The PDK used here is IHP SG13G2 with a modified .lib file: the timing, capacitance and power values were changed, while the .lef, .gds and wire RC files are unchanged. All results below are for the modified .lib, and differ from what the original PDK gives.

### src/rtl/mem_stage_pkg.sv
// Shared definitions for the memory-access stage.
//   - mem_state_e     : access FSM states
//   - Lm*             : bit positions inside the one-hot load-type mask
//   - be_popcount     : number of enabled store byte lanes
//   - store_replicate : lane replication of store data chosen by store width
//   - is_misaligned   : natural-alignment check used by the optional
//                       misaligned-access exception (MEM_MISALIGN_EXP_EN)
package mem_stage_pkg;

  typedef enum logic [1:0] {
    StIdle  = 2'd0,
    StReq   = 2'd1,
    StRdata = 2'd2
  } mem_state_e;

  // One-hot load-type mask bit positions
  localparam int unsigned LmLb  = 0;
  localparam int unsigned LmLh  = 1;
  localparam int unsigned LmLw  = 2;
  localparam int unsigned LmLbu = 3;
  localparam int unsigned LmLhu = 4;

  // Loads always fetch the whole word; the lane is picked on return
  localparam logic [3:0] BeWord = 4'b1111;

  function automatic logic [2:0] be_popcount(input logic [3:0] be);
    logic [2:0] n;
    n = 3'd0;
    for (int i = 0; i < 4; i++) begin
      n = n + {2'b00, be[i]};
    end
    return n;
  endfunction

  // Store width follows the number of enabled lanes, so the data is copied
  // into every lane and the byte enables pick the one(s) that land.
  function automatic logic [31:0] store_replicate(input logic [31:0] rs2,
                                                  input logic [3:0]  be);
    logic [31:0] res;
    unique case (be_popcount(be))
      3'd1:    res = {4{rs2[7:0]}};
      3'd2:    res = {2{rs2[15:0]}};
      default: res = rs2;
    endcase
    return res;
  endfunction

  function automatic logic is_misaligned(input logic [1:0] addr_lo,
                                         input logic [4:0] l_mask,
                                         input logic [3:0] be,
                                         input logic       is_store);
    logic half, word;
    half = is_store ? (be_popcount(be) == 3'd2) : (l_mask[LmLh] | l_mask[LmLhu]);
    word = is_store ? (be_popcount(be) == 3'd4) : l_mask[LmLw];
    return (half & addr_lo[0]) | (word & (addr_lo != 2'b00));
  endfunction

endpackage

### src/rtl/mem_load_align.sv
// Load data alignment and extension (purely combinational).
// Ports:
//   rdata   - raw word returned by the data memory
//   addr_lo - low two bits of the load byte address
//   l_mask  - one-hot load type (LB, LH, LW, LBU, LHU)
//   ldata   - lane-selected, sign- or zero-extended result
module mem_load_align
  import mem_stage_pkg::*;
(
  input  logic [31:0] rdata,
  input  logic [1:0]  addr_lo,
  input  logic [4:0]  l_mask,
  output logic [31:0] ldata
);

  logic [7:0]  lane_b;
  logic [15:0] lane_h;

  always_comb begin
    unique case (addr_lo)
      2'd0:    lane_b = rdata[7:0];
      2'd1:    lane_b = rdata[15:8];
      2'd2:    lane_b = rdata[23:16];
      default: lane_b = rdata[31:24];
    endcase
    lane_h = addr_lo[1] ? rdata[31:16] : rdata[15:0];
  end

  always_comb begin
    ldata = rdata;
    unique case (1'b1)
      l_mask[LmLb]:  ldata = {{24{lane_b[7]}}, lane_b};
      l_mask[LmLh]:  ldata = {{16{lane_h[15]}}, lane_h};
      l_mask[LmLw]:  ldata = rdata;
      l_mask[LmLbu]: ldata = {24'h0, lane_b};
      l_mask[LmLhu]: ldata = {16'h0, lane_h};
      default:       ldata = rdata;
    endcase
  end

endmodule

### src/rtl/mem_stage.sv
// Memory-access pipeline stage.
// Takes load/store control from the execute stage, runs a req/gnt/rvalid
// handshake with the data memory, stalls upstream until the access is done and
// produces registered writeback outputs (wb_data doubles as forwarding data).
// Optional feature macro: MEM_MISALIGN_EXP_EN -- when defined, naturally
// misaligned half/word accesses raise mem_exp_flag instead of touching the bus.
// Ports:
//   clk, rst                     - clock, synchronous active-high reset
//   ex_*                         - execute-stage instruction and operands
//   mem_flush                    - kill from commit logic
//   mem_stall                    - hold all upstream stages
//   dmem_req/we/addr/be/wdata    - data memory request
//   dmem_gnt/rvalid/rdata        - data memory response
//   wb_valid/req_rf/rf_waddr/data- writeback entry
//   mem_exp_flag                 - misaligned-access exception
module mem_stage
  import mem_stage_pkg::*;
#(
  parameter int unsigned XLEN          = 32,
  parameter int unsigned RF_ADDR_WIDTH = 5
) (
  input  logic                     clk,
  input  logic                     rst,
  input  logic                     ex_valid,
  input  logic                     ex_req_rf,
  input  logic [RF_ADDR_WIDTH-1:0] ex_rf_waddr,
  input  logic [XLEN-1:0]          ex_alu_res,
  input  logic                     ex_mem_re,
  input  logic                     ex_mem_we,
  input  logic [XLEN-1:0]          ex_ls_addr,
  input  logic [4:0]               ex_l_mask,
  input  logic [3:0]               ex_byte_we,
  input  logic [XLEN-1:0]          ex_rs2,
  input  logic                     mem_flush,
  output logic                     mem_stall,
  output logic                     dmem_req,
  output logic                     dmem_we,
  output logic [XLEN-1:0]          dmem_addr,
  output logic [3:0]               dmem_be,
  output logic [XLEN-1:0]          dmem_wdata,
  input  logic                     dmem_gnt,
  input  logic                     dmem_rvalid,
  input  logic [XLEN-1:0]          dmem_rdata,
  output logic                     wb_valid,
  output logic                     wb_req_rf,
  output logic [RF_ADDR_WIDTH-1:0] wb_rf_waddr,
  output logic [XLEN-1:0]          wb_data,
  output logic                     mem_exp_flag
);

  mem_state_e state_q, state_d;

  // Transaction context latched when an access leaves IDLE
  logic [XLEN-1:0]          addr_q, addr_d;
  logic [1:0]               addr_lo_q, addr_lo_d;
  logic [3:0]               be_q, be_d;
  logic [XLEN-1:0]          wdata_q, wdata_d;
  logic                     we_q, we_d;
  logic [4:0]               l_mask_q, l_mask_d;
  logic                     req_rf_q, req_rf_d;
  logic [RF_ADDR_WIDTH-1:0] rd_q, rd_d;
  // Set once a flush hits an in-flight access; the completion is then dropped
  logic                     kill_q, kill_d;

  logic                     wb_valid_q, wb_valid_d;
  logic                     wb_req_rf_q, wb_req_rf_d;
  logic [RF_ADDR_WIDTH-1:0] wb_rf_waddr_q, wb_rf_waddr_d;
  logic [XLEN-1:0]          wb_data_q, wb_data_d;

  logic                     access;
  logic                     discard;
  logic [XLEN-1:0]          load_data;

`ifdef MEM_MISALIGN_EXP_EN
  logic                     exp_q, exp_d;
  logic                     misalign;

  assign misalign = is_misaligned(ex_ls_addr[1:0], ex_l_mask, ex_byte_we, ex_mem_we);
`endif

  assign access  = ex_valid & (ex_mem_re | ex_mem_we);
  assign discard = kill_q | mem_flush;

  mem_load_align u_load_align (
    .rdata   (dmem_rdata),
    .addr_lo (addr_lo_q),
    .l_mask  (l_mask_q),
    .ldata   (load_data)
  );

  always_comb begin
    state_d       = state_q;
    addr_d        = addr_q;
    addr_lo_d     = addr_lo_q;
    be_d          = be_q;
    wdata_d       = wdata_q;
    we_d          = we_q;
    l_mask_d      = l_mask_q;
    req_rf_d      = req_rf_q;
    rd_d          = rd_q;
    kill_d        = kill_q;
    wb_valid_d    = 1'b0;
    wb_req_rf_d   = 1'b0;
    wb_rf_waddr_d = wb_rf_waddr_q;
    wb_data_d     = wb_data_q;
    mem_stall     = 1'b0;
`ifdef MEM_MISALIGN_EXP_EN
    exp_d         = 1'b0;
`endif

    unique case (state_q)
      StIdle: begin
        kill_d = 1'b0;
`ifdef MEM_MISALIGN_EXP_EN
        if (access && !mem_flush && misalign) begin
          // Faulting access retires at once carrying its address
          wb_valid_d    = 1'b1;
          wb_rf_waddr_d = ex_rf_waddr;
          wb_data_d     = ex_ls_addr;
          exp_d         = 1'b1;
        end else
`endif
        if (access && !mem_flush) begin
          mem_stall = 1'b1;
          state_d   = StReq;
          addr_d    = {ex_ls_addr[XLEN-1:2], 2'b00};
          addr_lo_d = ex_ls_addr[1:0];
          be_d      = ex_mem_we ? ex_byte_we : BeWord;
          wdata_d   = ex_mem_we ? store_replicate(ex_rs2, ex_byte_we) : '0;
          we_d      = ex_mem_we;
          l_mask_d  = ex_l_mask;
          req_rf_d  = ex_req_rf;
          rd_d      = ex_rf_waddr;
        end else begin
          // Non-memory op (or a flushed access): one-cycle pass-through
          wb_valid_d    = ex_valid & ~mem_flush;
          wb_req_rf_d   = ex_req_rf & ex_valid & ~mem_flush;
          wb_rf_waddr_d = ex_rf_waddr;
          wb_data_d     = ex_alu_res;
        end
      end

      StReq: begin
        mem_stall = 1'b1;
        if (mem_flush) begin
          kill_d = 1'b1;
        end
        // rvalid is ignored here; the bus never returns data with the grant
        if (dmem_gnt) begin
          if (we_q) begin
            mem_stall     = 1'b0;
            state_d       = StIdle;
            wb_valid_d    = ~discard;
            wb_rf_waddr_d = rd_q;
          end else begin
            state_d = StRdata;
          end
        end else if (mem_flush) begin
          state_d = StIdle;
        end
      end

      StRdata: begin
        mem_stall = ~dmem_rvalid;
        if (mem_flush) begin
          kill_d = 1'b1;
        end
        if (dmem_rvalid) begin
          state_d       = StIdle;
          wb_valid_d    = ~discard;
          wb_req_rf_d   = req_rf_q & ~discard;
          wb_rf_waddr_d = rd_q;
          wb_data_d     = load_data;
        end
      end

      default: state_d = StIdle;
    endcase
  end

  always_ff @(posedge clk) begin
    if (rst) begin
      state_q       <= StIdle;
      addr_q        <= '0;
      addr_lo_q     <= '0;
      be_q          <= '0;
      wdata_q       <= '0;
      we_q          <= 1'b0;
      l_mask_q      <= '0;
      req_rf_q      <= 1'b0;
      rd_q          <= '0;
      kill_q        <= 1'b0;
      wb_valid_q    <= 1'b0;
      wb_req_rf_q   <= 1'b0;
      wb_rf_waddr_q <= '0;
      wb_data_q     <= '0;
    end else begin
      state_q       <= state_d;
      addr_q        <= addr_d;
      addr_lo_q     <= addr_lo_d;
      be_q          <= be_d;
      wdata_q       <= wdata_d;
      we_q          <= we_d;
      l_mask_q      <= l_mask_d;
      req_rf_q      <= req_rf_d;
      rd_q          <= rd_d;
      kill_q        <= kill_d;
      wb_valid_q    <= wb_valid_d;
      wb_req_rf_q   <= wb_req_rf_d;
      wb_rf_waddr_q <= wb_rf_waddr_d;
      wb_data_q     <= wb_data_d;
    end
  end

`ifdef MEM_MISALIGN_EXP_EN
  always_ff @(posedge clk) begin
    if (rst) begin
      exp_q <= 1'b0;
    end else begin
      exp_q <= exp_d;
    end
  end

  assign mem_exp_flag = exp_q;
`else
  assign mem_exp_flag = 1'b0;
`endif

  assign dmem_req    = (state_q == StReq);
  assign dmem_we     = dmem_req & we_q;
  assign dmem_addr   = addr_q;
  assign dmem_be     = be_q;
  assign dmem_wdata  = wdata_q;

  assign wb_valid    = wb_valid_q;
  assign wb_req_rf   = wb_req_rf_q;
  assign wb_rf_waddr = wb_rf_waddr_q;
  assign wb_data     = wb_data_q;

endmodule

### config.mk
export PLATFORM = ihp-sg13g2
export DESIGN_NAME = mem_stage
export DESIGN_NICKNAME = d
export VERILOG_FILES = /design/src/rtl/mem_stage_pkg.sv /design/src/rtl/mem_load_align.sv /design/src/rtl/mem_stage.sv
export SDC_FILE = /design/constraint.sdc
export NUM_CORES = 1
export LEC_CHECK = 0
export BUFFER_PORTS_ARGS = -buffer_cell sg13g2_buf_1
export CELL_PAD_IN_SITES_DETAIL_PLACEMENT = 1
export CELL_PAD_IN_SITES_GLOBAL_PLACEMENT = 1
export CORE_UTILIZATION = 42
export CTS_BUF_LIST = sg13g2_buf_8 sg13g2_buf_16
export DETAILED_ROUTE_END_ITERATION = 8
export LIB_FILES = /design/modified/sg13g2_stdcell_typ_1p20V_25C.lib
export PLACE_DENSITY_LB_ADDON = 0.1
export SLEW_MARGIN = 25
export SYNTH_ARGS = -nofsm -noshare
export SYNTH_HDL_FRONTEND = slang
export SYNTH_SLANG_ARGS = --single-unit
### constraint.sdc
create_clock -name clk -period 2.3 [get_ports clk]
set_input_delay 0.345 -clock clk [delete_from_list [all_inputs] [get_ports clk]]
set_output_delay 0.345 -clock clk [all_outputs]
set_load 0.005 [all_outputs]
### ihp-sg13g2_excerpts/config.mk
# From ihp-sg13g2/config.mk (excerpt)
# The design's config.mk overrides what is set with ?=.
export DONT_USE_CELLS += \
sg13g2_lgcp_1 \
sg13g2_sighold \
sg13g2_slgcp_1 \
sg13g2_dfrbp_2
export CORE_MARGIN ?= 17.5
export PLACE_DENSITY ?= 0.65
export MIN_ROUTING_LAYER    ?= Metal2
export MAX_ROUTING_LAYER    ?= Metal5
### ihp-sg13g2_excerpts/tech.lef
# From ihp-sg13g2/lef/sg13g2_tech.lef (excerpt)
LAYER Metal2
  TYPE ROUTING ;
  DIRECTION VERTICAL ;
  PITCH 0.48 ;
  WIDTH 0.20 ;
END Metal2
LAYER Metal3
  TYPE ROUTING ;
  DIRECTION HORIZONTAL ;
  PITCH 0.42 ;
  WIDTH 0.20 ;
END Metal3
LAYER Metal4
  TYPE ROUTING ;
  DIRECTION VERTICAL ;
  PITCH 0.48 ;
  WIDTH 0.20 ;
END Metal4
LAYER Metal5
  TYPE ROUTING ;
  DIRECTION HORIZONTAL ;
  PITCH 0.42 ;
  WIDTH 0.20 ;
END Metal5
# From ihp-sg13g2/lef/sg13g2_stdcell.lef (excerpt)
SITE CoreSite
  CLASS CORE ;
  SIZE 0.48 BY 3.78 ;
END CoreSite
### ihp-sg13g2_excerpts/setRC.tcl
# From ihp-sg13g2/setRC.tcl (excerpt)
# Resistance in kohm and capacitance in pF, per um of wire. Final timing uses extracted values instead.
set_layer_rc -layer Metal2 -resistance 2.53519E-03 -capacitance 1.69121E-04
set_layer_rc -layer Metal3 -resistance 1.54329E-03 -capacitance 1.82832E-04
set_layer_rc -layer Metal4 -resistance 6.31424E-04 -capacitance 1.66454E-04
set_layer_rc -layer Metal5 -resistance 6.84051E-04 -capacitance 8.57431E-05
set_wire_rc -signal -resistance 2.07259E-03 -capacitance 1.73072E-04
set_wire_rc -clock -resistance 2.48603E-03 -capacitance 1.44812E-04
### ihp-sg13g2_excerpts/modified/cells.lib
/* modified .lib (not the original values) */
/* An excerpt, not the whole library; the values are the modified ones that the flow read. It holds,
   for a selection of cell families, the type with the most total area after synthesis of run 1. It
   also covers part of the worst setup path after synthesis of run 1. Delay tables are given for
   some arcs of that path, cut to the rows and columns near its slews and loads. The other tables
   are samples, cut to their first index points. Everything else is left out. */
/* /design/modified/sg13g2_stdcell_typ_1p20V_25C.lib (modified) */
library (sg13g2_stdcell_typ_1p20V_25C) {
  delay_model : table_lookup;
  capacitive_load_unit (1,pf);
  leakage_power_unit : "1pW";
  time_unit : "1ns";
  voltage_unit : "1V";
  nom_voltage : 1.2;
  power_lut_template (POWER_7x7ds1) {
    variable_1 : input_transition_time;
    variable_2 : total_output_net_capacitance;
  }
  lu_table_template (TIMING_DELAY_7x7ds1) {
    variable_1 : input_net_transition;
    variable_2 : total_output_net_capacitance;
  }
  power_lut_template (passive_POWER_7x1ds1) {
    variable_1 : input_transition_time;
  }
  cell (sg13g2_a21oi_1) {
    area : 9.072;
    cell_leakage_power : 103.029;
    pin (Y) {
      direction : "output";
      function : "!((A1*A2)+B1)";
      max_capacitance : 0.3;
      timing () {
        related_pin : "A1";
        timing_sense : negative_unate;
        timing_type : combinational;
        cell_rise (TIMING_DELAY_7x7ds1) {
          index_1 ("0.0186, 0.0966, 0.174");
          index_2 ("0.001, 0.0234, 0.039");
          values ( \
            "0.0408119, 0.155472, 0.2338", \
            "0.0632036, 0.183711, 0.262409", \
            "0.0754608, 0.207453, 0.287152" \
          );
        }
      }
      internal_power () {
        related_pin : "B1";
        rise_power (POWER_7x7ds1) {
          index_1 ("0.0186, 0.0966, 0.174");
          index_2 ("0.001, 0.0234");
          values ( \
            "0.0019843, 0.00238021", \
            "0.00193171, 0.00216001", \
            "0.00206797, 0.00209228" \
          );
        }
      }
    }
    pin (A1) {
      direction : "input";
      capacitance : 0.00440032;
      rise_capacitance : 0.00435944;
      fall_capacitance : 0.0044412;
    }
    pin (A2) {
      direction : "input";
      capacitance : 0.00445226;
      rise_capacitance : 0.0045199;
      fall_capacitance : 0.00438461;
    }
    pin (B1) {
      direction : "input";
      capacitance : 0.0042023;
      rise_capacitance : 0.00430525;
      fall_capacitance : 0.00409937;
    }
  }
  cell (sg13g2_and2_1) {
    area : 9.072;
    cell_leakage_power : 67.4289;
    pin (X) {
      direction : "output";
      function : "(A*B)";
      max_capacitance : 0.3;
      timing () {
        related_pin : "A";
        timing_sense : positive_unate;
        timing_type : combinational;
        cell_rise (TIMING_DELAY_7x7ds1) {
          index_1 ("0.0186, 0.0966");
          index_2 ("0.001, 0.0234, 0.039");
          values ( \
            "0.0563529, 0.11482, 0.151967", \
            "0.0837141, 0.143008, 0.180091" \
          );
        }
      }
    }
    pin (A) {
      direction : "input";
      capacitance : 0.00272054;
      rise_capacitance : 0.00272248;
      fall_capacitance : 0.00271859;
    }
    pin (B) {
      direction : "input";
      capacitance : 0.00271365;
      rise_capacitance : 0.00277077;
      fall_capacitance : 0.00265653;
    }
  }
  cell (sg13g2_buf_2) {
    area : 9.072;
    pin (X) {
      direction : "output";
      function : "A";
      max_capacitance : 0.6;
      timing () {
        related_pin : "A";
        timing_sense : positive_unate;
        timing_type : combinational;
        cell_fall (TIMING_DELAY_7x7ds1) {
          index_1 ("0.0186, 0.0966, 0.174");
          index_2 ("0.001, 0.0468");
          values ( \
            "0.0427334, 0.0857976", \
            "0.0681301, 0.112104", \
            "0.0848274, 0.130135" \
          );
        }
      }
    }
    pin (A) {
      direction : "input";
      capacitance : 0.00337885;
      rise_capacitance : 0.00343527;
      fall_capacitance : 0.00332242;
    }
  }
  cell (sg13g2_buf_8) {
    area : 23.5872;
    cell_leakage_power : 422.541;
    pin (X) {
      direction : "output";
      function : "A";
      max_capacitance : 2.4;
      timing () {
        related_pin : "A";
        timing_sense : positive_unate;
        timing_type : combinational;
        cell_fall (TIMING_DELAY_7x7ds1) {
          index_1 ("0.0186, 0.0966, 0.174");
          index_2 ("0.001, 0.1872, 0.312");
          values ( \
            "0.0441286, 0.0900088, 0.115011", \
            "0.0701386, 0.116866, 0.14191", \
            "0.0874559, 0.135698, 0.160753" \
          );
        }
      }
    }
    pin (A) {
      direction : "input";
      capacitance : 0.0110499;
      rise_capacitance : 0.0112344;
      fall_capacitance : 0.0108653;
    }
  }
  cell (sg13g2_dfrbpq_1) {
    area : 48.9888;
    cell_leakage_power : 449.254;
    pin (Q) {
      direction : "output";
      function : "IQ";
      max_capacitance : 0.3;
      timing () {
        related_pin : "CLK";
        timing_sense : non_unate;
        timing_type : rising_edge;
        cell_rise (TIMING_DELAY_7x7ds1) {
          index_1 ("0.0186, 0.0966");
          index_2 ("0.001, 0.0234");
          values ( \
            "0.135991, 0.192754", \
            "0.168678, 0.225941" \
          );
        }
      }
    }
    pin (CLK) {
      direction : "input";
      capacitance : 0.00362828;
      rise_capacitance : 0.00388985;
      fall_capacitance : 0.00332312;
      internal_power () {
        rise_power (passive_POWER_7x1ds1) {
          index_1 ("0.0186, 0.0966, 0.174");
          values ( \
            "0.0100526, 0.00970106, 0.00972508" \
          );
        }
      }
    }
    pin (D) {
      direction : "input";
      capacitance : 0.0018597;
      rise_capacitance : 0.00184648;
      fall_capacitance : 0.00187293;
    }
    pin (RESET_B) {
      direction : "input";
      capacitance : 0.00666352;
      rise_capacitance : 0.00667653;
      fall_capacitance : 0.00665268;
    }
    ff (IQ,IQN) {
      clear : "RESET_B'";
      clocked_on : "CLK";
      next_state : "D";
    }
  }
  cell (sg13g2_inv_1) {
    area : 5.4432;
    cell_leakage_power : 59.223;
    pin (Y) {
      direction : "output";
      function : "!(A)";
      max_capacitance : 0.3;
      timing () {
        related_pin : "A";
        timing_sense : negative_unate;
        timing_type : combinational;
        cell_rise (TIMING_DELAY_7x7ds1) {
          index_1 ("0.0186, 0.0966, 0.174");
          index_2 ("0.001, 0.0234, 0.039");
          values ( \
            "0.0127501, 0.0526361, 0.0794449", \
            "0.0246967, 0.078975, 0.106852", \
            "0.0306648, 0.0998386, 0.130967" \
          );
        }
      }
    }
    pin (A) {
      direction : "input";
      capacitance : 0.00298215;
      rise_capacitance : 0.00303597;
      fall_capacitance : 0.00292834;
    }
  }
  cell (sg13g2_mux2_1) {
    area : 18.144;
    cell_leakage_power : 142.877;
    pin (X) {
      direction : "output";
      function : "(!S*A0)+(S*A1)";
      max_capacitance : 0.3;
      timing () {
        related_pin : "A0";
        timing_sense : positive_unate;
        timing_type : combinational;
        cell_rise (TIMING_DELAY_7x7ds1) {
          index_1 ("0.0186, 0.0966");
          index_2 ("0.001, 0.0234, 0.039");
          values ( \
            "0.0660981, 0.125182, 0.16232", \
            "0.0958103, 0.155173, 0.192392" \
          );
        }
      }
    }
    pin (A0) {
      direction : "input";
      capacitance : 0.00278055;
      rise_capacitance : 0.00282301;
      fall_capacitance : 0.00273808;
    }
    pin (A1) {
      direction : "input";
      capacitance : 0.00288461;
      rise_capacitance : 0.0029269;
      fall_capacitance : 0.00284232;
    }
    pin (S) {
      direction : "input";
      capacitance : 0.00505031;
      rise_capacitance : 0.00509659;
      fall_capacitance : 0.00500403;
    }
  }
  cell (sg13g2_nand2_1) {
    area : 7.2576;
    cell_leakage_power : 49.5598;
    pin (Y) {
      direction : "output";
      function : "!(A*B)";
      max_capacitance : 0.3;
      internal_power () {
        related_pin : "B";
        rise_power (POWER_7x7ds1) {
          index_1 ("0.0186, 0.0966");
          index_2 ("0.001, 0.0234, 0.039");
          values ( \
            "0.0012468, 0.0013411, 0.00132532", \
            "0.00114929, 0.00125409, 0.00125741" \
          );
        }
      }
    }
    pin (A) {
      direction : "input";
      capacitance : 0.00366513;
      rise_capacitance : 0.0037181;
      fall_capacitance : 0.00361216;
    }
    pin (B) {
      direction : "input";
      capacitance : 0.00378221;
      rise_capacitance : 0.00393196;
      fall_capacitance : 0.00363245;
    }
  }
  cell (sg13g2_nand3_1) {
    area : 9.072;
    pin (Y) {
      direction : "output";
      function : "!(A*B*C)";
      max_capacitance : 0.3;
      timing () {
        related_pin : "A";
        timing_sense : negative_unate;
        timing_type : combinational;
        cell_rise (TIMING_DELAY_7x7ds1) {
          index_1 ("0.0186, 0.0966");
          index_2 ("0.001, 0.0234");
          values ( \
            "0.017933, 0.062571", \
            "0.0345059, 0.0926576" \
          );
        }
      }
      timing () {
        related_pin : "B";
        timing_sense : negative_unate;
        timing_type : combinational;
        cell_fall (TIMING_DELAY_7x7ds1) {
          index_1 ("0.0186, 0.0966, 0.174, 0.3294");
          index_2 ("0.001, 0.0234");
          values ( \
            "0.0373204, 0.13205", \
            "0.0555106, 0.156145", \
            "0.0675058, 0.178228", \
            "0.0836794, 0.215969" \
          );
        }
      }
    }
    pin (A) {
      direction : "input";
      capacitance : 0.00365731;
      rise_capacitance : 0.00370299;
      fall_capacitance : 0.00361163;
    }
    pin (B) {
      direction : "input";
      capacitance : 0.00382205;
      rise_capacitance : 0.00395594;
      fall_capacitance : 0.00368817;
    }
    pin (C) {
      direction : "input";
      capacitance : 0.00378355;
      rise_capacitance : 0.00393732;
      fall_capacitance : 0.00362977;
    }
  }
  cell (sg13g2_nor2_1) {
    area : 7.2576;
    cell_leakage_power : 38.974;
    pin (Y) {
      direction : "output";
      function : "!(A+B)";
      max_capacitance : 0.3;
    }
    pin (A) {
      direction : "input";
      capacitance : 0.00346638;
      rise_capacitance : 0.00343389;
      fall_capacitance : 0.00349887;
    }
    pin (B) {
      direction : "input";
      capacitance : 0.00332773;
      rise_capacitance : 0.00341176;
      fall_capacitance : 0.00324369;
    }
  }
  cell (sg13g2_nor2b_1) {
    area : 9.072;
    pin (Y) {
      direction : "output";
      function : "!(A+!B_N)";
      max_capacitance : 0.3;
      timing () {
        related_pin : "B_N";
        timing_sense : positive_unate;
        timing_type : combinational;
        cell_rise (TIMING_DELAY_7x7ds1) {
          index_1 ("0.0186, 0.0966");
          index_2 ("0.001, 0.0234");
          values ( \
            "0.0575125, 0.162559", \
            "0.0843432, 0.189588" \
          );
        }
      }
    }
    pin (A) {
      direction : "input";
      capacitance : 0.00333277;
      rise_capacitance : 0.00341701;
      fall_capacitance : 0.00324852;
    }
    pin (B_N) {
      direction : "input";
      capacitance : 0.00258316;
      rise_capacitance : 0.00261759;
      fall_capacitance : 0.00254874;
    }
  }
  cell (sg13g2_o21ai_1) {
    area : 9.072;
    cell_leakage_power : 62.0536;
    pin (Y) {
      direction : "output";
      function : "!((A1+A2)*B1)";
      max_capacitance : 0.3;
      timing () {
        related_pin : "A1";
        timing_sense : negative_unate;
        timing_type : combinational;
        cell_rise (TIMING_DELAY_7x7ds1) {
          index_1 ("0.0186, 0.0966");
          index_2 ("0.001, 0.0234");
          values ( \
            "0.0487943, 0.163248", \
            "0.0696043, 0.186903" \
          );
        }
      }
    }
    pin (A1) {
      direction : "input";
      capacitance : 0.00461902;
      rise_capacitance : 0.00474593;
      fall_capacitance : 0.00449212;
    }
    pin (A2) {
      direction : "input";
      capacitance : 0.00457662;
      rise_capacitance : 0.00483273;
      fall_capacitance : 0.00432051;
    }
    pin (B1) {
      direction : "input";
      capacitance : 0.00439719;
      rise_capacitance : 0.00452048;
      fall_capacitance : 0.00427391;
    }
  }
  cell (sg13g2_or2_1) {
    area : 9.072;
    cell_leakage_power : 60.8944;
    pin (X) {
      direction : "output";
      function : "(A+B)";
      max_capacitance : 0.3;
      timing () {
        related_pin : "A";
        timing_sense : positive_unate;
        timing_type : combinational;
        cell_rise (TIMING_DELAY_7x7ds1) {
          index_1 ("0.0186, 0.0966, 0.174");
          index_2 ("0.001, 0.0234, 0.039");
          values ( \
            "0.0394567, 0.0856387, 0.116042", \
            "0.0654713, 0.11202, 0.14246", \
            "0.0822479, 0.129405, 0.159816" \
          );
        }
      }
    }
    pin (A) {
      direction : "input";
      capacitance : 0.00288844;
      rise_capacitance : 0.00287738;
      fall_capacitance : 0.00289948;
    }
    pin (B) {
      direction : "input";
      capacitance : 0.00268763;
      rise_capacitance : 0.00274828;
      fall_capacitance : 0.00262697;
    }
  }
  cell (sg13g2_tiehi) {
    area : 7.2576;
    cell_leakage_power : 42.3883;
    pin (L_HI) {
      direction : "output";
      function : "1";
    }
  }
  cell (sg13g2_xor2_1) {
    area : 14.5152;
    cell_leakage_power : 146.005;
    pin (X) {
      direction : "output";
      function : "(A^B)";
      max_capacitance : 0.3;
      timing () {
        related_pin : "A";
        timing_sense : non_unate;
        timing_type : combinational;
        cell_rise (TIMING_DELAY_7x7ds1) {
          index_1 ("0.0186, 0.0966, 0.174");
          index_2 ("0.001, 0.0234");
          values ( \
            "0.0505045, 0.163974", \
            "0.0751121, 0.19244", \
            "0.090171, 0.216402" \
          );
        }
      }
    }
    pin (A) {
      direction : "input";
      capacitance : 0.00683687;
      rise_capacitance : 0.00691824;
      fall_capacitance : 0.00675549;
    }
    pin (B) {
      direction : "input";
      capacitance : 0.00611138;
      rise_capacitance : 0.00620796;
      fall_capacitance : 0.0060148;
    }
  }
}
Results with the modified .lib:
* Yosys cells after proc, flatten, opt, wreduce, memory -nomap -nowiden
Cells that the tools add are included.
Storage, ports and cells: logic and storage cells 88, input port bits 151, flip-flop bits (word level) 122, output and inout port bits 111
Operators by class: bitwise operators 11, eq/ne operators 13, add/subtract/negate cells 3, multiplexer cells 34, reduce and logical (&&, ||, !) cells 13
Operators with widths (count):
- one-hot mux 32 bit (2 select lines) | 2
- one-hot mux 32 bit (4 select lines) | 1
- 2-to-1 mux 32 bit | 3
- one-hot mux 8 bit (3 select lines) | 1
- 2-to-1 mux 5 bit | 4
- 2-to-1 mux 16 bit | 1
- one-hot mux 5 bit (3 select lines) | 1
- 2-to-1 mux 1 bit | 10
- 2-to-1 mux 2 bit | 5
- AND 1 bit | 6
- inequality test 2 x 1 -> 1 bit (second input constant) | 3
- inequality test 2 bit (second input constant) | 3
- one-hot mux 1 bit (3 select lines) | 2
- one-hot mux 2 bit (3 select lines) | 1
- AND reduction 3 bit | 2
- AND reduction 5 bit | 1
- equality test 2 x 1 -> 1 bit (second input constant) | 2
- equality test 2 bit (second input constant) | 2
- zero test 2 bit | 2
- 2-to-1 mux 4 bit | 1
- one-hot mux 1 bit (2 select lines) | 2
- AND reduction 2 bit | 2
- nonzero test 2 bit | 2
- adder 2 x 1 -> 3 bit | 1
- 11 further kinds | 14

* Depth between registers and ports, before layout
Gate-level depths: netlist of run 1.
depth after elaboration 6, depth in mapped cells 8, depth with buffers taken out 6

* Cells and area by module
A second synthesis of run 1 with hierarchy kept.
Second synthesis, totals: cell total of the unflattened synthesis 778, area total of the unflattened synthesis 12428.0 sq um
Modules (own cells, without submodules):
- mem_stage | instances 1, area an instance 11403.5 sq um, cells each 686
- mem_load_align | instances 1, area an instance 1024.6 sq um, cells each 92

* Least setup slack after synthesis of run 1
Ideal clock, no wire load.
kind input -> output, from in ex_valid, to out mem_stall, data required time 1.955 ns, cell stages on the path 5, data arrival time 0.745 ns, buffers on the path 2, setup slack 1.210 ns, path through nor2b_1 > nand3_1 > buf_2 > buf_8 > nand3_1
On the way: cells in the longest elaborated chain, start to end 4
RTL lines:
- start: declaration | RTL line mem_stage.sv:24 | input logic ex_valid,
- AND 1 bit | RTL line mem_stage.sv:81 | assign access = ex_valid & (ex_mem_re | ex_mem_we);
- logical AND 1 bit | RTL line mem_stage.sv:123 | if (access && !mem_flush) begin
- 2-to-1 mux 1 bit | RTL line mem_stage.sv:123
- one-hot mux 1 bit (3 select lines) | RTL line mem_stage.sv:111 | unique case (state_q)
- end: declaration | RTL line mem_stage.sv:35 | output logic mem_stall,
No other way between the ends.

* Final worst setup path of run 1
from reg state_q[0], to out mem_stall
On the way: cells in the longest elaborated chain, start to end 2, elaborated cells on any way between the ends 4, those cells by class eq/ne (2); mux (1); reduce/logical (1)
RTL lines:
- start: declaration | RTL line mem_stage.sv:51 | mem_state_e state_q, state_d;
- start signal: assignment | RTL line mem_stage.sv:183 | state_q <= StIdle;
- start signal: assignment | RTL line mem_stage.sv:198 | state_q <= state_d;
- equality test 2 bit, or another cell as far along | RTL line mem_stage.sv:111
- one-hot mux 1 bit (3 select lines) * | RTL line mem_stage.sv:111
Every way passes the cells marked *; elsewhere a longest branch is shown, timed or not.

* Use of the excerpt's cells after synthesis of run 1
Cells by type:
- dfrbpq_1 | count 121, area of all instances 5927.6 sq um
- nand2_1 | count 154, area of all instances 1117.7 sq um
- a21oi_1 | count 118, area of all instances 1070.5 sq um
- o21ai_1 | count 71, area of all instances 644.1 sq um
- buf_8 | count 10, area of all instances 235.9 sq um
- nand3_1 | count 23, area of all instances 208.7 sq um
- nor2_1 | count 24, area of all instances 174.2 sq um
- or2_1 | count 19, area of all instances 172.4 sq um
- mux2_1 | count 9, area of all instances 163.3 sq um
- buf_2 | count 17, area of all instances 154.2 sq um
- and2_1 | count 14, area of all instances 127.0 sq um
- nor2b_1 | count 12, area of all instances 108.9 sq um
- inv_1 | count 14, area of all instances 76.2 sq um
- xor2_1 | count 1, area of all instances 14.5 sq um
- tiehi | count 1, area of all instances 7.3 sq um
- other types (19) | count 120, area of all instances 1480.5 sq um
- total | count 728, area of all instances 11682.8 sq um

* Cell delays on the worst setup path before layout of run 1
Ideal clock, no wire load.
Start of the path: kind input -> output, arrival at the input port 0.3450 ns
Arcs:
- nor2b_1 | timing arc B_N -> Y, edge in and out rise -> rise, input slew 0.0000 ns, output load 0.0208 pF, arc delay 0.1440 ns
- nand3_1 | timing arc B -> Y, edge in and out rise -> fall, input slew 0.1494 ns, output load 0.0033 pF, arc delay 0.0748 ns
- buf_2 | timing arc A -> X, edge in and out fall -> fall, input slew 0.0476 ns, output load 0.0412 pF, arc delay 0.0902 ns
- buf_8 | timing arc A -> X, edge in and out fall -> fall, input slew 0.0519 ns, output load 0.0371 pF, arc delay 0.0642 ns
- nand3_1 | timing arc A -> Y, edge in and out fall -> rise, input slew 0.0213 ns, output load 0.0050 pF, arc delay 0.0266 ns
End of the path: data arrival time 0.7448 ns, data required time 1.9550 ns, setup slack 1.2102 ns

Results with the modified .lib:
==> results.toml, run 1 <==
[worst_setup_path]
crit_buf_inv = 2
critPathMaxFanout = 8
critical_path_arrival_ps = 1080
slowest_stage = "nand3_1"
path_cells = "buf_1 -> nor2_1 -> nand3_1 -> nand3_1 -> buf_1"
crit_path_end_kind = "primary output"
reg2reg_slack_ps = 910
max_stage_delay_ps = 260
cp_data_required_time_ps = 1960
cp_top_family = "simple AND/OR/NAND/NOR gates"
criticalPathCategory = "reg -> out"
start_kind = "register"

[pwr]
p_comb_frac = 0.079
p_seq_frac = 0.431
power_switching_uw = 1390
p_clk_frac = 0.489
p_sw_frac = 0.217
p_per_area_nw_per_um2 = 408
power_leakage_uw = 0.480
p_int_uw = 5020
vdd_drop_max_v = 0.00646
power.total_uw = 6410

[global_route]
grt_util_metal4 = 0.00271
grt-ovfl-total = 0
grt_usage = 0.106
grt_antenna_before_repair = 0
busiest_layer = "Metal2"
metal2_usage = 0.261
grt_start_max_net_pins = 17
grt_pass1_vias = 6771
grt_pass1_wl_microns = 48900
grtUsagemetal3 = 0.170

[cells_and_area]
num-nets-final = 1314
regArea_sq_um = 5930
multiInputGateArea_sq_um = 4900
drive_above_1_share = 0.0582
diodes = 0
final_util = 0.582
fin_cells = 1168
fill_cells = 1935
area_delta_synth_final_pct = 34.5

[synth]
netlist_area_sq_um = 11700
synth_top_area_cell = "dfrbpq_1"
synth_top_cells_by_area = "dfrbpq_1 51%, nand2_1 9.6%, a21oi_1 9.2%"
yosys_warnings = 1
syn_inst = 728
synth_top_cell_area_share = 0.507
avgSynthCellArea_sq_um = 16.0
seq_area_frac_synth = 0.507
synth-seq-cells = 121
synth.distinct_cells = 34

[status]
outcome = "finished, violations left"
violations = "fanout limit"

[sta]
fin_crit_ps = 1430
drv_fanout = 1
finalSetupViolations = 0
fmax_ghz = 0.702
finClkSkew_ps = 13.3
tightest_slew_ps = 378
hold_violations = 0
fin_setup_tns_ps = 0
timing.hold.ws_ps = 201
slew_headroom = 0.849
period_share = 0.620
rsz0062_at_grt = "no"
drv_slew = 0

[drt]
drc = 0
via_per_inst = 5.38
wl_per_cell_microns = 27.9
routed_wl_microns = 32600
drt_iter0_markers = 255
vias = 6283
drtAntennaViolNets = 0
first_pass_iters = 4

[place]
place_hpwl_microns = 26800
dp_cells = 1112
port_buffers = 257
gp_congestion = 0.589

[clock_tree]
clk_path_buf_depth = 3
numCtsBuffers = 49
cts_tree = "built"
cts_resized = 0
ctsHtreeMaxLevel = 5
clock-sinks = 121
cts.clk_slew.worst_paths_ps = 20
clock_latency_ps = 280
cts_root_buf = "buf_8"
postCtsSetupBuffers = 0
ctsHoldBuffers = 0

[hold_path]
hold_path_class = "in -> reg"

[floorplanning]
die_w_microns = 202
num_io_pins = 262
taps = 0
core_region_area_sq_um = 27000
die_h_microns = 202
initial_core_util = 0.433
dieArea_sq_um = 40700
rows = 43

[run]
drv_cap = 0
==> logic make-up after synthesis <==
family                    synth area share
AOI/OAI and AO/OA                    0.193
DFF                                  0.507
buffers and inverters               0.0719
muxes                               0.0275
xor gates and xnor gates           0.00124
other                              0.00124
and+or+nand+nor                      0.198
==> area by class of cell <==
type,count,share of cell area
Timing Repair Buffer,326,0.151
Inverter,14,0.00485
Sequential cell,121,0.377
Tie cell,124,0.0573
Multi-Input combinational cell,527,0.312
Clock buffer,49,0.0957
Clock inverter,7,0.00242
==> through the flow <==
step | setup WS (ps) | instance area (sq um)
6_report | 875 | 15700
5_1_grt | 766 | 15700
4_1_cts | 849 | 15700
3_5_place_dp | 804 | 14200
3_3_place_gp | 811 | 14200
2_1_floorplan | 1210 | 12600
==> routing by layer <==
layer | vias to the layer above | share of wire | wire length [microns]
Metal1 | 3363 | - | -
Metal2 | 2846 | 0.53 | 17200
Metal5 | - | 0 | 0
Metal3 | 74 | 0.45 | 14800
Metal4 | 0 | 0.020 | 638
==> tightest hold or removal path: stages <==
cell,delay (ps)
buf_1,40
nand2_1,20
a21oi_1,40
==> cells in the mapped netlist <==
cell type  number
and3_1          2
nand2b_1        5
dfrbpq_1      121
a21o_1          3
tiehi           1
nor2b_1        12
nor3_1         11
inv_1          14
buf_1          31
buf_16          2
a221oi_1       26
a21oi_1       118
mux2_2          6
buf_4           4
or2_1          19
and2_1         14
nand2_1       154
nand3_1        23
a22oi_1         2
buf_2          17
or2_2           1
nor3_2          2
mux2_1          9
xor2_1          1
a21oi_2         7
nor2_1         24
or3_1           1
o21ai_1        71
mux4_1          1
nor2_2          3
tielo           1
nand3b_1        7
nor4_1          5
buf_8          10
==> layout by cell type, fill, tap and decap left out, types with 21 or more instances in the layout <==
cell / count
buf_8: 33
o21ai_1: 71
buf_1: 326
nor2_1: 24
tiehi: 121
inv_1: 21
nand3_1: 23
a21oi_1: 118
dfrbpq_1: 121
nand2_1: 154
a221oi_1: 26
==> registers in the layout (all words and copies together), names as in the netlist, 2 cells and up <==
signal,flops
addr_lo_q,2
dmem_addr,30
dmem_be,4
dmem_wdata,32
l_mask_q,4
rd_q,5
state_q,2
wb_data,32
wb_rf_waddr,5
==> path summary, 6_finish.rpt <==
path                            cells after the start                startpoint                         end
worst max-delay path                                5   state_q[0]$_SDFFE_PP0P_                   mem_stall
worst min-delay path                                3            ex_ls_addr[15]  dmem_addr[15]$_SDFFE_PP0P_
worst max register to register                      6   state_q[1]$_SDFFE_PP0P_     wb_data[8]$_SDFFE_PP0P_
worst min register to register                      2  wb_data[25]$_SDFFE_PP0P_    wb_data[25]$_SDFFE_PP0P_
==> power groups by stage <==
stage               registers, uW  clock network (uW)  logic, uW
global route                 2770                3270        568
global placement             2780                   0        498
finish                       2760                3140        509
floorplan                    2770                   0        311
detailed placement           2780                   0        508
CTS                          2770                3160        511
No activity file was read; power rests on OpenSTA's default activity.
==> run 2: changes to the inputs <==
--- a/config.mk
+++ b/config.mk
@@ -5,10 +5,11 @@
 export SDC_FILE = /design/constraint.sdc
 export NUM_CORES = 1
 export LEC_CHECK = 0
+export ABC_AREA = 1
 export BUFFER_PORTS_ARGS = -buffer_cell sg13g2_buf_1
 export CELL_PAD_IN_SITES_DETAIL_PLACEMENT = 1
 export CELL_PAD_IN_SITES_GLOBAL_PLACEMENT = 1
-export CORE_UTILIZATION = 42
+export CORE_UTILIZATION = 39
 export CTS_BUF_LIST = sg13g2_buf_8 sg13g2_buf_16
 export DETAILED_ROUTE_END_ITERATION = 8
 export LIB_FILES = /design/modified/sg13g2_stdcell_typ_1p20V_25C.lib
==> constraint.sdc (replaced) <==
create_clock -name clk -period 1.4 [get_ports clk]
set_input_delay 0.21 -clock clk [delete_from_list [all_inputs] [get_ports clk]]
set_output_delay 0.21 -clock clk [all_outputs]
set_load 0.005 [all_outputs]
Results with the modified .lib:
==> run 2 against run 1 <==
  * The flow still finishes with violations (fanout limit)
  * Synthesized area is 6.7% higher
  * Sequential power is 67% higher
  * Critical path depth increased by 3
  * Via count is 13% higher
  * Die area rose by 12%
  * Combinational power up 110%
  * Largest power group unchanged
  * First-iteration DRC count is 15% higher
==> results.toml, run 2 <==
[status]
violations = "fanout limit"
outcome = "finished, violations left"

[synth]
ys.flop_type = "dfrbpq_1"
seq_area_frac_synth = 0.475
yosys_warnings = 1
synth_top_cell_area_share = 0.475
synth_top_cells_by_area = "dfrbpq_1 48%, nand2_1 12%, o21ai_1 11%"
netlist_area_sq_um = 12500
avgSynthCellArea_sq_um = 13.5
yosysMostFrequentCell = "nand2_1"
synth-seq-cells = 121
synth.distinct_cells = 27
synth.top_cells.by_count = "206 x nand2_1, 177 x inv_1, 154 x o21ai_1"
syn_inst = 924
synth_top_area_cell = "dfrbpq_1"

[floorplanning]
core_region_area_sq_um = 31000
die_w_microns = 214
die_h_microns = 214
taps = 0
num_io_pins = 262
rows = 46
initial_core_util = 0.403
dieArea_sq_um = 45700

[worst_setup_path]
cpMostUsedCell = "inv_1"
r2r_end = "wb_data[5]$_SDFFE_PP0P_"
ff2ff_path_depth = 11
crit_path_end = "mem_stall"
criticalPathCategory = "reg -> out"
reg2reg_slack_ps = 310
path_cells = "inv_1 -> nor2_1 -> inv_1 -> a21oi_1 -> nand2b_1 -> nor2_1 -> inv_1 -> buf_1"
crit_path_end_kind = "primary output"
max_stage_delay_ps = 170
slowest_stage = "dfrbpq_1"
critical_path_arrival_ps = 940
critPathLaunch = "state_q[0]$_SDFFE_PP0P_"
crit_buf_inv = 4
cp_top_family = "simple AND/OR/NAND/NOR gates"
r2r-start = "l_mask_q[0]$_SDFFE_PP0P_"
start_kind = "register"
critPathMaxFanout = 4
cp_data_required_time_ps = 1190
worst-path-stages = 8

[clock_tree]
postCtsSetupBuffers = 0
cts.clk_slew.worst_paths_ps = 20
cts_tree = "built"
cts_root_buf = "buf_8"
ctsHtreeMaxLevel = 5
clock_latency_ps = 270
clock-sinks = 121
clk_path_buf_depth = 3
numCtsBuffers = 49
cts_resized = 0
ctsHoldBuffers = 0

[sta]
fmax_ghz = 0.867
fin_crit_ps = 1150
finalSetupViolations = 0
rsz0062_at_grt = "no"
drv_fanout = 1
slew_headroom = 0.881
drv_slew = 0
hold_violations = 0
fin_setup_tns_ps = 0
tightest_slew_ps = 298
period_share = 0.823
finClkSkew_ps = 9.79

[pwr]
power_switching_uw = 2510
p_clk_frac = 0.477
power_leakage_uw = 0.591
vdd_drop_max_v = 0.0101
p_sw_frac = 0.231
p_per_area_nw_per_um2 = 644
power.total_uw = 10900
p_int_uw = 8340
p_comb_frac = 0.100
p_seq_frac = 0.424

[place]
port_buffers = 257
place_hpwl_microns = 28800
dp_cells = 1333
gp_congestion = 0.551

[cells_and_area]
area_delta_synth_final_pct = 35.1
layout_common_cells = "330 x buf_1, 206 x nand2_1, 184 x inv_1, 154 x o21ai_1"
diodes = 0
final_util = 0.544
layout_commonest_cell = "buf_1"
num-nets-final = 1535
drive_above_1_share = 0.0590
fin_cells = 1389

[drt]
wl_metal4_microns = 870
drc = 0
first_pass_iters = 4
drt_iter0_markers = 292
wl_metal3_microns = 15000
via_per_inst = 5.10
vias = 7077
wl_per_cell_microns = 25.5
drtAntennaViolNets = 0
routed_wl_microns = 35400
wl_metal2_microns = 19600

[run]
drv_cap = 0

[global_route]
grt_usage = 0.102
grt_pass1_wl_microns = 52700
grt_start_max_net_pins = 17
grt-ovfl-total = 0
grt_antenna_before_repair = 0
grt_pass1_vias = 7484

[hold_path]
hold_path_class = "in -> reg"
==> run 2: cell types whose count changed in the layout (fill, tap and decap cells not counted), sizes merged, moves of 25 or more <==
| cell | delta |
|---|---|
| a221oi | -25 |
| inv | +167 |
| nand2b | +26 |
| a21oi | -71 |
| o21ai | +83 |
| nand2 | +60 |
==> run 2: how the worst min path moves through the flow <==
stage / from / end / slack, ps / cells after the start
detailed placement: dmem_addr[11]$_SDFFE_PP0P_ / dmem_addr[11]$_SDFFE_PP0P_ / 230 / 2
global route: ex_ls_addr[9] / dmem_addr[9]$_SDFFE_PP0P_ / 70 / 3
CTS: ex_ls_addr[6] / dmem_addr[6]$_SDFFE_PP0P_ / 70 / 3
floorplan: rd_q[0]$_SDFFE_PP0P_ / rd_q[0]$_SDFFE_PP0P_ / 230 / 2
global placement: rd_q[3]$_SDFFE_PP0P_ / rd_q[3]$_SDFFE_PP0P_ / 230 / 2
finish: ex_ls_addr[9] / dmem_addr[9]$_SDFFE_PP0P_ / 100 / 3
==> run 2: worst register-to-register path, stage delays in order, from the launching register on <==
cell and delay, ps:
dfrbpq_1 180, nor2_1 130, inv_1 60, nor2_2 100, nor2_1 60, o21ai_1 100, inv_1 90, o21ai_1 110
o21ai_1 60, nand3_1 40, nand3_1 50, inv_1 30
==> run 2: cell families (layout without fill, tap and decap cells) <==
kind of cell,Yosys count,count (layout),share of synthesized area
simple gates,333,333,0.220
flops,121,121,0.475
buf+inv,236,579,0.126
compound gates,227,227,0.171
other cells,2,124,0.00116
mux,5,5,0.00727
==> run 2: area by class of cell <==
cell class,count,area [sq um]
clock buffers,49,1500
clock inverters,7,38.1
fillers,2350,14100
inverters,181,996
multi-input cells,565,4960
flip-flops and latches,121,5930
tie cells,124,900
repair buffers,342,2520
==> run 2: layer usage <==
| metal | up-vias | share of wire | global-route usage |
|---|---|---|---|
| Metal5 | - | 0 | 0 |
| Metal4 | 0 | 0.025 | 0 |
| Metal3 | 125 | 0.42 | 0.155 |
| Metal2 | 3146 | 0.55 | 0.265 |
| Metal1 | 3806 | - | - |
==> run 2: through the flow <==
stage	instance area [sq um]	setup WS (ps)	hold slack, ps
floorplan	13400	361	226
global placement	15300	171	231
detailed placement	15300	133	235
CTS	16900	213	67.8
global route	16900	118	71.3
finish	16900	247	98.0
==> run 2: power groups by stage <==
stage          Sequential [uW]  Clock [uW]  Combinational [uW]
2_1_floorplan             4610           0                 643
3_3_place_gp              4610           0                1050
3_5_place_dp              4620           0                1070
4_1_cts                   4600        5250                1090
5_1_grt                   4610        5450                1220
6_report                  4600        5170                1080
